### src/rtl/debug_uart_controller_pkg.sv
// Shared constants for the UART debug controller: command bytes, TX codes and
// the sequencer state encoding.
package debug_uart_controller_pkg;

    localparam logic [7:0] CMD_RUN  = 8'h63;
    localparam logic [7:0] CMD_STEP = 8'h73;
    localparam logic [7:0] CMD_RST  = 8'h72;
    localparam logic [7:0] CMD_DUMP = 8'h64;

    localparam logic [7:0] TX_TERM  = 8'h0A;
    localparam logic [7:0] TX_NAK   = 8'h3F;

    localparam int         ST_W     = 4;
    localparam logic [3:0] ST_IDLE   = 4'd0;
    localparam logic [3:0] ST_FETCH  = 4'd1;
    localparam logic [3:0] ST_DECODE = 4'd2;
    localparam logic [3:0] ST_RUN    = 4'd3;
    localparam logic [3:0] ST_STEP   = 4'd4;
    localparam logic [3:0] ST_PRST   = 4'd5;
    localparam logic [3:0] ST_LOAD   = 4'd6;
    localparam logic [3:0] ST_SEND   = 4'd7;
    localparam logic [3:0] ST_END    = 4'd8;
    localparam logic [3:0] ST_ERR    = 4'd9;

    function automatic logic is_tx_state(input logic [3:0] state);
        return (state == ST_SEND) || (state == ST_END) || (state == ST_ERR);
    endfunction

endpackage

### src/rtl/debug_uart_controller.sv
// Command sequencer between the UART byte FIFOs and the pipeline under debug:
// runs/steps/resets the pipeline and streams the debug word bank out as bytes.
module debug_uart_controller
    import debug_uart_controller_pkg::*;
#(
    parameter int DUMP_WORDS = 8,
    parameter int IDX_W      = $clog2(DUMP_WORDS)
) (
    input  logic             clock,
    input  logic             reset,
    input  logic             i_rx_empty,
    input  logic [7:0]       i_rx_data,
    output logic             o_rx_read_next,
    input  logic             i_tx_full,
    output logic             o_tx_write_flag,
    output logic [7:0]       o_tx_data,
    input  logic             i_halted,
    output logic             o_pipe_enable,
    output logic             o_pipe_reset,
    output logic [IDX_W-1:0] o_dump_index,
    input  logic [31:0]      i_dump_word
);

    logic [ST_W-1:0]  r_state;
    logic [ST_W-1:0]  w_next_state;
    logic [7:0]       r_cmd;
    logic [31:0]      r_shift;
    logic [1:0]       r_bytecnt;
    logic [IDX_W-1:0] r_dump_index;
    logic             r_load_wait;
    logic             w_last_word;
    logic             w_last_byte;

    assign w_last_word  = (r_dump_index == IDX_W'(DUMP_WORDS - 1));
    assign w_last_byte  = (r_bytecnt == 2'd3);
    assign o_dump_index = r_dump_index;

    // State register
    always_ff @(posedge clock or posedge reset) begin
        if (reset) begin
            r_state <= ST_IDLE;
        end else begin
            r_state <= w_next_state;
        end
    end

    // Next-state decode
    always_comb begin
        w_next_state = r_state;
        case (r_state)
            ST_IDLE:   w_next_state = i_rx_empty ? ST_IDLE : ST_FETCH;
            ST_FETCH:  w_next_state = ST_DECODE;
            ST_DECODE: begin
                case (r_cmd)
                    CMD_RUN:  w_next_state = ST_RUN;
                    CMD_STEP: w_next_state = ST_STEP;
                    CMD_RST:  w_next_state = ST_PRST;
                    CMD_DUMP: w_next_state = ST_LOAD;
                    default:  w_next_state = ST_ERR;
                endcase
            end
            ST_RUN:    w_next_state = i_halted ? ST_LOAD : ST_RUN;
            ST_STEP:   w_next_state = ST_LOAD;
            ST_PRST:   w_next_state = ST_IDLE;
            // The word mux is registered, so the captured word lags the index by a cycle
            ST_LOAD:   w_next_state = r_load_wait ? ST_SEND : ST_LOAD;
            ST_SEND: begin
                if (!i_tx_full && w_last_byte) begin
                    w_next_state = w_last_word ? ST_END : ST_LOAD;
                end else begin
                    w_next_state = ST_SEND;
                end
            end
            ST_END:    w_next_state = i_tx_full ? ST_END : ST_IDLE;
            ST_ERR:    w_next_state = i_tx_full ? ST_ERR : ST_IDLE;
            default:   w_next_state = ST_IDLE;
        endcase
    end

    // Output decode
    always_comb begin
        o_rx_read_next  = (r_state == ST_FETCH);
        o_tx_write_flag = is_tx_state(r_state) && !i_tx_full;
        o_pipe_enable   = (r_state == ST_STEP) || ((r_state == ST_RUN) && !i_halted);
        o_pipe_reset    = (r_state == ST_PRST);
        case (r_state)
            ST_SEND: o_tx_data = r_shift[31:24];
            ST_END:  o_tx_data = TX_TERM;
            ST_ERR:  o_tx_data = TX_NAK;
            default: o_tx_data = 8'h00;
        endcase
    end

    // Command, shift register, byte count and dump index
    always_ff @(posedge clock or posedge reset) begin
        if (reset) begin
            r_cmd        <= 8'h00;
            r_shift      <= 32'h0000_0000;
            r_bytecnt    <= 2'd0;
            r_dump_index <= '0;
            r_load_wait  <= 1'b0;
        end else begin
            case (r_state)
                ST_FETCH: r_cmd <= i_rx_data;
                ST_DECODE, ST_RUN, ST_STEP: begin
                    r_dump_index <= '0;
                    r_load_wait  <= 1'b0;
                end
                ST_LOAD: begin
                    if (r_load_wait) begin
                        r_shift     <= i_dump_word;
                        r_bytecnt   <= 2'd0;
                        r_load_wait <= 1'b0;
                    end else begin
                        r_load_wait <= 1'b1;
                    end
                end
                ST_SEND: begin
                    if (!i_tx_full) begin
                        r_shift   <= {r_shift[23:0], 8'h00};
                        r_bytecnt <= r_bytecnt + 2'd1;
                        if (w_last_byte && !w_last_word) begin
                            r_dump_index <= r_dump_index + IDX_W'(1);
                        end
                    end
                end
                ST_END: begin
                    if (!i_tx_full) begin
                        r_dump_index <= '0;
                    end
                end
                default: begin
                end
            endcase
        end
    end

endmodule

### config.mk
export PLATFORM = asap7
export DESIGN_NAME = debug_uart_controller
export DESIGN_NICKNAME = d
export VERILOG_FILES = /design/src/rtl/debug_uart_controller_pkg.sv /design/src/rtl/debug_uart_controller.sv
export SDC_FILE = /design/constraint.sdc
export NUM_CORES = 1
export LEC_CHECK = 0
export BUFFER_PORTS_ARGS = -buffer_cell BUFx2_ASAP7_75t_R
export CORE_ASPECT_RATIO = 0.8
export CORE_MARGIN = 0.5
export CORE_UTILIZATION = 30
export CORNER = WC
export CTS_CLUSTER_DIAMETER = 8
export DETAILED_ROUTE_END_ITERATION = 12
export GPL_TIMING_DRIVEN = 0
export PLACE_DENSITY_LB_ADDON = 0.25
export SKIP_CTS_REPAIR_TIMING = 1
export SYNTH_ARGS = -nofsm -noshare
export SYNTH_HDL_FRONTEND = slang
export SYNTH_SLANG_ARGS = --single-unit
### constraint.sdc
# times in ps, capacitances in fF
create_clock -name clock -period 1170 [get_ports clock]
set_input_delay 175.5 -clock clock [delete_from_list [all_inputs] [get_ports clock]]
set_output_delay 175.5 -clock clock [all_outputs]
set_load 3 [all_outputs]
After elaboration in Yosys (flattened, before gate mapping)
Cells that the tools add are included.
{"block": "classes", "add_sub_neg": 2, "multipliers": 0, "div_mod_pow": 0, "order_cmp": 0, "n_eq_ne": 19, "shift": 0, "mux": 22, "bitwise": 0, "n_reduce_logical": 17}
{"cell": "$mux W32", "count": 2}
{"cell": "$pmux W32 S2", "count": 1}
{"cell": "$pmux W4 S9", "count": 1}
{"cell": "$eq A8 B7 Y1 const B", "count": 4}
{"cell": "$pmux W8 S3", "count": 1}
{"cell": "$eq A4 B3 Y1 const B", "count": 4}
{"cell": "$mux W4", "count": 4}
{"cell": "$pmux W4 S4", "count": 1}
{"cell": "$mux W3", "count": 4}
{"cell": "$pmux W3 S3", "count": 1}
{"cell": "$eq A4 B2 Y1 const B", "count": 2}
{"cell": "$eq A4 B4 Y1 const B", "count": 2}
{"cell": "$ne A2 B2 Y1 const B", "count": 3}
{"cell": "$eq A4 B1 Y1 const B", "count": 1}
{"cell": "$logic_and A1 B1 Y1", "count": 4}
{"cell": "$logic_not A4 Y1", "count": 1}
{"cell": "$mux W2", "count": 2}
{"cell": "$pmux W2 S2", "count": 1}
{"cell": "$reduce_and A4 Y1", "count": 1}
{"cell": "$reduce_bool A2 Y1", "count": 2}
{"cell": "$add A3 B1 Y3 const B", "count": 1}
{"cell": "$eq A3 B3 Y1 const B", "count": 1}
{"cell": "$logic_not A1 Y1", "count": 3}
{"cell": "$logic_or A1 B1 Y1", "count": 3}
{"cell": "8 further kinds", "count": 10}
{"block": "word_totals", "reg_bits": 50, "latch_bits": 0, "ramBits": 0, "romBits": 0, "inputBits": 45, "out_inout_bits": 15, "wordCells": 66, "mem_count": 0}

Longest topological paths before layout
Gate-level depths: netlist of the first run.
{"block": "depth", "word_depth": 6, "depth_mapped": 7}

Worst setup path after synthesis of the first run
No wires, ideal clock.
{"block": "synth_path", "path_type": "reg2out", "startpoint": "reg r_state[1]", "endpoint": "out o_tx_data[0]", "arrival_ps": 352.2, "t_required_ps": 994.5, "setup_slack_ps": 642.3, "path_stages_with_launch": 7, "n_path_buf": 3, "path_cell_list": "DFFASRHQNx1 BUFx6f OR2x2 OR3x1 BUFx6f BUFx3 OAI21x1"}
{"block": "synth_between", "elab_chain_cells": 2}
{"element": "start: declaration", "line": "debug_uart_controller.sv:24", "rtl": "logic [ST_W-1:0] r_state;"}
{"element": "start signal: assignment", "line": "debug_uart_controller.sv:43", "rtl": "r_state <= w_next_state;"}
{"element": "$eq A4 B4 Y1 or $eq A4 B3 Y1 (tied branches)", "line": "debug_uart_controller.sv:86", "rtl": "case (r_state)"}
{"element": "$pmux W8 S3 (*)", "line": "debug_uart_controller.sv:86"}
{"element": "end: declaration", "line": "debug_uart_controller.sv:16", "rtl": "output logic [7:0] o_tx_data,"}
Mark *: on every way between the ends. The rest lies on a longest branch, timed or not.

Worst setup path after layout of the first run
{"block": "layout_path", "startpoint": "reg r_state[1]", "endpoint": "out o_tx_data[1]"}
The elaborated chain is that of the path after synthesis.

==> impl_metrics.tcl, run 1 <==
set metrics [dict create \
    dp_hpwl_um 658 \
    ant_nets 0 \
    crit_required_ps 995 \
    start_util_pct 30.8 \
    gp_congestion 0.536 \
    core_area_um2 134 \
    synth_flop_cell "DFFASRHQNx1" \
    grt_pass1_vias 2916 \
    status "finished clean" \
    whs_path_depth 1 \
    final_core_util_pct 38.3 \
    fin_crit_sh_pct 57.5 \
    r2r_slack_ps 728 \
    ir_drop_uv 783 \
    synth_seq_area_share_pct 46.0 \
    switching_share_pct 35.0 \
    n_antenna_cell 0 \
    cts_tree "done" \
    period_minus_slack_ps 673 \
    clock_skew_ps 5.31 \
    arrival_ps 497 \
    setup_viol 0 \
    clockPowerShare_pct 13.9 \
    seqPwrFrac_pct 46.4 \
    num-fill-cells 699 \
    finalWirelength_um 869 \
    regArea_um2 19.0 \
    first_pass_iters 4 \
    ys_top_cells_by_count "DFFASRHQNx1, INVx1, NAND2x1" \
    drc 0 \
    synth_cell_type_count 27 \
    fmax_mhz 1490 \
    postSynthAreaPerCell_um2 0.144 \
    tns_ps 0 \
    grt_pass1_wl_um 1380 \
    ys_seq_elements 50 \
    critPathMaxFanout 10 \
    drv_cap 0 \
    routedWlPerCell_um 1.81 \
    worst_pin_slew_ps 110 \
    critPathLaunchType "register" \
    synthArstFlopShare_pct 100 \
    cts_buffers 5 \
    synthCells 286 \
    drive_above_1_share_pct 34.7 \
    min_path_type "reg -> reg" \
    path_class "reg -> out" \
    pwr-share-comb_pct 39.6 \
    synth_area_leaders "DFFASRHQNx1, OA211x2, AOI21x1" \
    drt_iter0_markers 82 \
    cts-root-buf "BUFx4" \
    report.final.hold_viol_count 0 \
    vias 3029 \
    min_from "r_shift[22]$_DFFE_PP0P_" \
    timing.slew.headroom_pct 65.6 \
    fp.dieH_um 11.5 \
    cts.htree.levels 2 \
    die-area_um2 162 \
    power_density_nw_per_um2 3390 \
    clock-sinks 50 \
    synth_area_um2 41.2 \
    intPower_uw 112 \
    die_w_um 14.1 \
    grt_max_degree 30 \
    vias_per_cell 6.32 \
    grt-ovfl-total 0 \
    cts.path.max_buffers 2 \
    maxSlewViolCount 0 \
    gr-usage-all-layers_pct 6.69 \
    p_leak_nw 529 \
    multi_input_area_um2 19.0 \
    worstHoldEndpoint "r_shift[22]$_DFFE_PP0P_" \
    critPathCaptureType "primary output" \
    p_sw_uw 60.7 \
    io_buffer_count 59 \
    post-synth-top-count-cell "DFFASRHQNx1" \
    yosys.area.top_type_share_pct 46.0 \
    num_rows 38 \
    clkTransAtPathRegs_ps 42 \
    nets 447 \
    timing.rr.start "r_state[0]$_DFF_PP0_" \
    rsz0062_at_grt "no" \
    worst_r2r_endpoint "r_shift[11]$_DFFE_PP0P_" \
    yosysWarnings 1 \
    synthToLayoutAreaGrowth_pct 24.2 \
    yosysTopAreaCell "DFFASRHQNx1" \
    ioPinCount 60 \
    r2r_cells 6 \
    clk_latency_ps 83 \
]
[per-layer routing]
layer  part of all wire, %  global-route usage [%]  vias up  wire length [um]
M4                     6.6                    1.77       37                57
M3                      45                    11.9      140               392
M5                     2.8                    1.89        0                24
M7                       0                       0        -                 0
M2                      45                    17.6     1678               394
M6                       0                       0        0                 0
M1                       -                       -     1174                 -
[critical path: stages, from the launching register on]
cell and delay [ps]:
DFFASRHQNx1 98, BUFx6f 39, OR2x2 40, OR3x1 67, BUFx6f 48, BUFx3 50, OAI21x1 26, BUFx2 41
[final cells by class]
type                       count  area share, %
multi-input combinational    184           37.2
sequential                    50           37.0
timing repair buffer          60           9.03
tap                           76           4.33
tie                           50           4.27
buffer                        19           3.48
inverter                      32           2.79
clock buffer                   8           1.88
[stage by stage]
step,setup slack [ps],power [mW],std cells,hold slack (ps),instance area [um2]
after floorplan,642,0.138,335,79.1,43.3
after global placement,593,0.150,470,82.1,49.8
after detailed placement,592,0.151,471,83.1,50.2
after CTS,492,0.175,479,82.4,51.2
after global routing,482,0.181,479,84.4,51.2
final,497,0.173,479,81.3,51.2
[logic make-up (layout without fill, tap and decap cells)]
group	after synthesis	in the layout	synth area share (%)
AOI/OAI and AO/OA	100	100	27.5
xor gates and xnor gates	1	1	0.389
buffers and inverters	51	119	7.72
DFF	50	50	46.0
other	1	50	0.106
and+or+nand+nor	83	83	18.3
[power groups by stage]
stage	Clock, mW	Sequential, mW	Combinational (mW)
floorplan	0	0.0799	0.0577
global placement	0	0.0820	0.0678
detailed placement	0	0.0821	0.0688
CTS	0.0248	0.0808	0.0691
global route	0.0258	0.0821	0.0727
finish	0.0241	0.0806	0.0688
[registers in the layout, summed over array words and instances (netlist names)]
register / flops
r_cmd: 8
r_shift: 32
r_bytecnt: 2
o_dump_index: 3
r_state: 4
r_load_wait: 1
[cell usage in the layout, fill, tap and decap left out, drive strengths merged]
| cell type | instances |
|---|---|
| NOR2 | 4 |
| AND2 | 5 |
| AOI211 | 1 |
| OR2 | 8 |
| OA21 | 10 |
| OR3 | 7 |
| DFFASRHQN | 50 |
| NOR3 | 2 |
| AOI221 | 1 |
| INV | 32 |
| BUF | 87 |
| AND3 | 21 |
| AO32 | 2 |
| NAND2 | 28 |
| AO21 | 22 |
| OA211 | 26 |
| OAI21 | 8 |
| OA31 | 1 |
| AOI21 | 25 |
| AO221 | 3 |
| AO31 | 1 |
| TIEHI | 50 |
| AND4 | 5 |
| XOR2 | 1 |
| OR4 | 3 |
[worst max path at each step]
stage | slack [ps] | from | cells past startpoint | endpoint
final | 497 | r_state[1]$_DFF_PP0_ | 7 | o_tx_data[1]
after global routing | 482 | r_state[1]$_DFF_PP0_ | 7 | o_tx_data[1]
after CTS | 492 | r_state[1]$_DFF_PP0_ | 7 | o_tx_data[1]
after detailed placement | 592 | r_state[1]$_DFF_PP0_ | 7 | o_tx_data[1]
after global placement | 593 | r_state[1]$_DFF_PP0_ | 7 | o_tx_data[1]
after floorplan | 642 | r_state[1]$_DFF_PP0_ | 6 | o_tx_data[0]
Power figures use the tool's default switching activity.
==> inputs of run 2 (changes only) <==
==> constraint.sdc (replaced) <==
# times in ps, capacitances in fF
create_clock -name clock -period 540 [get_ports clock]
set_input_delay 81 -clock clock [delete_from_list [all_inputs] [get_ports clock]]
set_output_delay 81 -clock clock [all_outputs]
set_load 3 [all_outputs]
==> run 2 against run 1 <==
  * Sequential share of layout area shrank 0.19 points
  * Wire length grew 0.23%
  * Non-clock buffer count grew 2
  * Worst hold slack lost 66 ps
  * Core utilization grew 0.20 points
  * Critical path depth shrank 1
  * Critical endpoint is now o_tx_data[3]
  * Largest cell class unchanged
==> impl_metrics.tcl, run 2 (synthesis gave the netlist of run 1 again) <==
set metrics [dict create \
    status "finished clean" \
    multi_input_area_um2 19.0 \
    period_minus_slack_ps 525 \
    fin_crit_sh_pct 97.3 \
    drc 0 \
    layout.cells.most_common "BUFx2" \
    n_antenna_cell 0 \
    layout_common_cells "BUFx2, DFFASRHQNx1, TIEHIx1" \
    io_buffer_count 59 \
    vias 3054 \
    finalWirelength_um 871 \
    min_path_type "in -> async" \
    fmax_mhz 1900 \
    dp_hpwl_um 658 \
    power_density_nw_per_um2 7330 \
    routedWlPerCell_um 1.81 \
    cts.htree.levels 2 \
    timing.slew.headroom_pct 65.5 \
    ioPinCount 60 \
    vias_per_cell 6.35 \
    report.final.hold_viol_count 0 \
    cts.path.max_buffers 2 \
    drt_iter0_markers 81 \
    start_util_pct 30.8 \
    gp_congestion 0.536 \
    ant_nets 0 \
    reg_top3 "r_shift (32), r_cmd (8), r_state (4)" \
    setup_viol 0 \
    gr-usage-all-layers_pct 6.69 \
    ir_drop_uv 1720 \
    die-area_um2 162 \
    wl_m3_um 392 \
    r2r_cells 8 \
    regArea_um2 19.0 \
    grt_max_degree 30 \
    first_pass_iters 4 \
    clk_latency_ps 84 \
    stdcell_area_um2 51.4 \
    synthToLayoutAreaGrowth_pct 24.9 \
    clock-sinks 50 \
    path_cells "BUFx6f > OR2x2 > OR3x1 > BUFx10 > OAI21x1 > BUFx2" \
    drive_above_1_share_pct 35.3 \
    maxSlewViolCount 0 \
    crit_required_ps 459 \
    placedInstanceArea_um2 50.2 \
    cts_buffers 5 \
    finalWorstSetupSlack_ps 14.8 \
    grt_pass1_vias 2916 \
    arrival_ps 444 \
    grt_pass1_wl_um 1380 \
    whs_ps 15.0 \
    core_area_um2 134 \
    cts_tree "done" \
    nets 449 \
    regMostFlops "r_shift" \
    path_class "reg -> out" \
    num_rows 38 \
    slowest_stage "DFFASRHQNx1" \
    clock_skew_ps 5.22 \
    wl_m2_um 394 \
    critPathLaunchType "register" \
    routed.top_layer "M5" \
    worst_pin_slew_ps 110 \
    largest_reg_flops 32 \
    dr_wl_m4_um 60 \
    clkTransAtPathRegs_ps 40 \
    die_w_um 14.1 \
    cts-root-buf "BUFx4" \
    fp.dieH_um 11.5 \
    drv_cap 0 \
    pre_cts_ws_ps 56.4 \
    num-fill-cells 701 \
    grt-ovfl-total 0 \
    p_leak_nw 536 \
    max_stage_delay_ps 98 \
    critPathCaptureType "primary output" \
    critPathMaxFanout 12 \
]
run 2: cell types whose count changed in the layout (fill, tap and decap cells not counted), sizes merged:
cell  delta
BUF      +2
run 2: final cells by class:
cell class / count / area share, %
buffer: 18 / 3.49
clock buffer: 8 / 1.87
inverter: 32 / 2.81
multi-input combinational: 184 / 37.0
sequential: 50 / 36.9
tap: 76 / 4.31
tie: 50 / 4.25
timing repair buffer: 63 / 9.44
run 2: critical path, delay by kind of cell, from the launching register on:
kind | cells | cell delay, ps
AND/OR/NAND/NOR | 2 | 105
AO/OA/AOI/OAI | 1 | 21
flip-flops | 1 | 98
buffers and inverters | 3 | 134
run 2: through the flow:
| stage | std cells | setup TNS [ps] | power [mW] | util (%) |
|---|---|---|---|---|
| 4_1_cts | 479 | -321 | 0.378 | 38.3 |
| 6_report | 481 | 0 | 0.377 | 38.5 |
| 3_3_place_gp | 470 | 0 | 0.324 | 37.3 |
| 5_1_grt | 481 | -0.508 | 0.392 | 38.5 |
| 2_1_floorplan | 335 | 0 | 0.298 | - |
| 3_5_place_dp | 471 | 0 | 0.326 | 37.6 |
run 2: worst paths after layout:
check,startpoint,endpoint,slack [ps]
max in group asynchronous,reset,o_dump_index[0]$_DFFE_PP0P_,421
worst max register to register,r_state[1]$_DFF_PP0_,r_shift[16]$_DFFE_PP0P_,45
worst min-delay path,reset,r_cmd[3]$_DFFE_PP0P_,15
worst min register to register,r_shift[15]$_DFFE_PP0P_,r_shift[15]$_DFFE_PP0P_,81
min in group clock,i_rx_data[7],r_cmd[7]$_DFFE_PP0P_,26
worst max-delay path,r_state[1]$_DFF_PP0_,o_tx_data[3],15
run 2: where the power goes:
part,switching [mW],internal [mW]
Sequential,0.0301,0.144
Clock,0.0267,0.0255
Combinational,0.0751,0.0747
run 2: metal layers:
layer	vias up	track usage, %
M4	37	1.77
M1	1178	-
M3	139	11.9
M7	-	0
M6	0	0
M5	0	1.89
M2	1700	17.6
==> inputs of run 3 (changes only) <==
--- a/config.mk
+++ b/config.mk
@@ -7,7 +7,7 @@
 export LEC_CHECK = 0
 export BUFFER_PORTS_ARGS = -buffer_cell BUFx2_ASAP7_75t_R
 export CORE_ASPECT_RATIO = 0.8
-export CORE_MARGIN = 0.5
+export CORE_MARGIN = 3
 export CORE_UTILIZATION = 30
 export CORNER = WC
 export CTS_CLUSTER_DIAMETER = 8
==> constraint.sdc (replaced) <==
# times in ps, capacitances in fF
create_clock -name clock -period 420 [get_ports clock]
set_input_delay 0 -clock clock [delete_from_list [all_inputs] [get_ports clock]]
set_output_delay 0 -clock clock [all_outputs]
set_load 3 [all_outputs]
==> run 3 against run 2 <==
  * The flow now finishes with violations (setup timing)
  * Non-clock buffer count is 103 higher
  * Highest routed layer unchanged
  * Wire length is 25% higher
  * Total power is 36% higher
  * First-iteration DRC count shrank 54%
  * Critical path depth grew 1
  * Cell count increased by 21%
  * Sequential share of layout area down 5.0 points
  * Largest power group unchanged
  * Sequential power increased by 29%
==> impl_metrics.tcl, run 3 (synthesis gave the netlist of run 1 again) <==
set metrics [dict create \
    status "finished, violations left" \
    failed_checks "setup timing" \
    min_path_type "in -> reg" \
    critPathLaunch "r_state[1]$_DFF_PP0_" \
    grt_pass1_wl_um 1540 \
    layoutNonFillerInstCount 581 \
    synthToLayoutAreaGrowth_pct 44.6 \
    num_rows 37 \
    die-area_um2 315 \
    clock-sinks 50 \
    wl_m3_um 451 \
    cts-root-buf "BUFx4" \
    cts.htree.levels 2 \
    critPathMaxFanout 6 \
    ant_nets 0 \
    gr-usage-all-layers_pct 3.91 \
    dp_hpwl_um 809 \
    period_minus_slack_ps 438 \
    num-fill-cells 699 \
    finalWirelength_um 1090 \
    n_antenna_cell 0 \
    power_density_nw_per_um2 8620 \
    layout_common_cells "BUFx2, DFFASRHQNx1, TIEHIx1" \
    layout.cells.most_common "BUFx2" \
    critPathLaunchType "register" \
    drv_cap 0 \
    start_util_pct 31.5 \
    report.final.hold_viol_count 0 \
    drive_above_1_share_pct 48.7 \
    timing.slew.headroom_pct 48.9 \
    reg_top3 "r_shift (32), r_cmd (8), r_state (4)" \
    clkTransAtPathRegs_ps 41 \
    timing.rr.start "r_state[1]$_DFF_PP0_" \
    wl_m2_um 445 \
    first_pass_iters 3 \
    die_w_um 19.1 \
    worst_pin_slew_ps 164 \
    io_buffer_count 59 \
    min_from "i_dump_word[31]" \
    rsz0062_at_grt "yes" \
    grt_max_degree 29 \
    drt_iter0_markers 37 \
    regMostFlops "r_shift" \
    largest_reg_flops 32 \
    cts_buffers 5 \
    clock_skew_ps 5.46 \
    cts.path.max_buffers 2 \
    clk_latency_ps 84 \
    drc 0 \
    vias_per_cell 6.11 \
    nets 552 \
    setup_viol 28 \
    core_area_um2 131 \
    crit_required_ps 420 \
    tns_ps -369 \
    gp_congestion 0.538 \
    grt-ovfl-total 0 \
    arrival_ps 438 \
    dr_wl_m4_um 118 \
    cts_tree "done" \
    fmax_mhz 2280 \
    p_leak_nw 674 \
    ioPinCount 60 \
    fp.dieH_um 16.5 \
    path_class "reg -> out" \
    critPathCaptureType "primary output" \
    p_total_uw 513 \
    ir_drop_uv 1790 \
    fin_crit_sh_pct 104 \
    routedWlPerCell_um 1.87 \
    vias 3550 \
    maxSlewViolCount 0 \
    placedCellCount 469 \
    whs_ps 0.816 \
    finalWorstSetupSlack_ps -18.4 \
    final_core_util_pct 45.6 \
    grt_pass1_vias 2779 \
]
run 3: critical path: stages (launching register included):
cell and delay, ps:
DFFASRHQNx1 98, BUFx6f 37, OR2x2 37, OR3x1 55
BUFx6f 39, BUFx12f 28, OAI21x1 20, BUFx3 38
run 3: final cells by class:
| type | count | area, um2 | area share (%) |
|---|---|---|---|
| Tap cell | 74 | 2.16 | 3.62 |
| Multi-Input combinational cell | 184 | 19.1 | 32.1 |
| Inverter | 32 | 1.46 | 2.45 |
| Sequential cell | 50 | 19.0 | 31.8 |
| Tie cell | 50 | 2.19 | 3.67 |
| Buffer | 18 | 2.03 | 3.40 |
| Timing Repair Buffer | 166 | 12.7 | 21.4 |
| Clock buffer | 7 | 0.919 | 1.54 |
run 3: worst paths after layout:
path                            slack [ps]                       to  cells past startpoint
worst max-delay path                   -18             o_tx_data[1]                      7
worst min-delay path                   0.8  r_shift[31]$_DFFE_PP0P_                      5
worst max register to register         -18  r_shift[18]$_DFFE_PP0P_                      8
worst min register to register          81   r_shift[8]$_DFFE_PP0P_                      1
max in group asynchronous              274     r_cmd[0]$_DFFE_PP0P_                      7
min in group asynchronous               23  r_shift[17]$_DFFE_PP0P_                      6
run 3: metrics by stage:
step	instance area, um2	setup WS [ps]
final	59.5	-18.4
after global routing	59.5	-30.9
after global placement	49.8	-17.8
after floorplan	43.3	13.9
after detailed placement	50.1	-17.6
after CTS	51.0	-85.3
run 3: layer usage:
layer | track usage, % | vias up | share of wire, %
M4 | 2.15 | 37 | 11
M6 | 0 | 0 | 0
M7 | 0 | - | 0
M5 | 2.52 | 0 | 6.5
M2 | 8.94 | 1952 | 41
M1 | - | 1383 | -
M3 | 5.89 | 178 | 42
run 3: report_power, final:
group / switching (mW) / internal [mW]
Sequential: 0.0392 / 0.186
Combinational: 0.104 / 0.117
Clock: 0.0342 / 0.0325
Total: 0.177 / 0.335
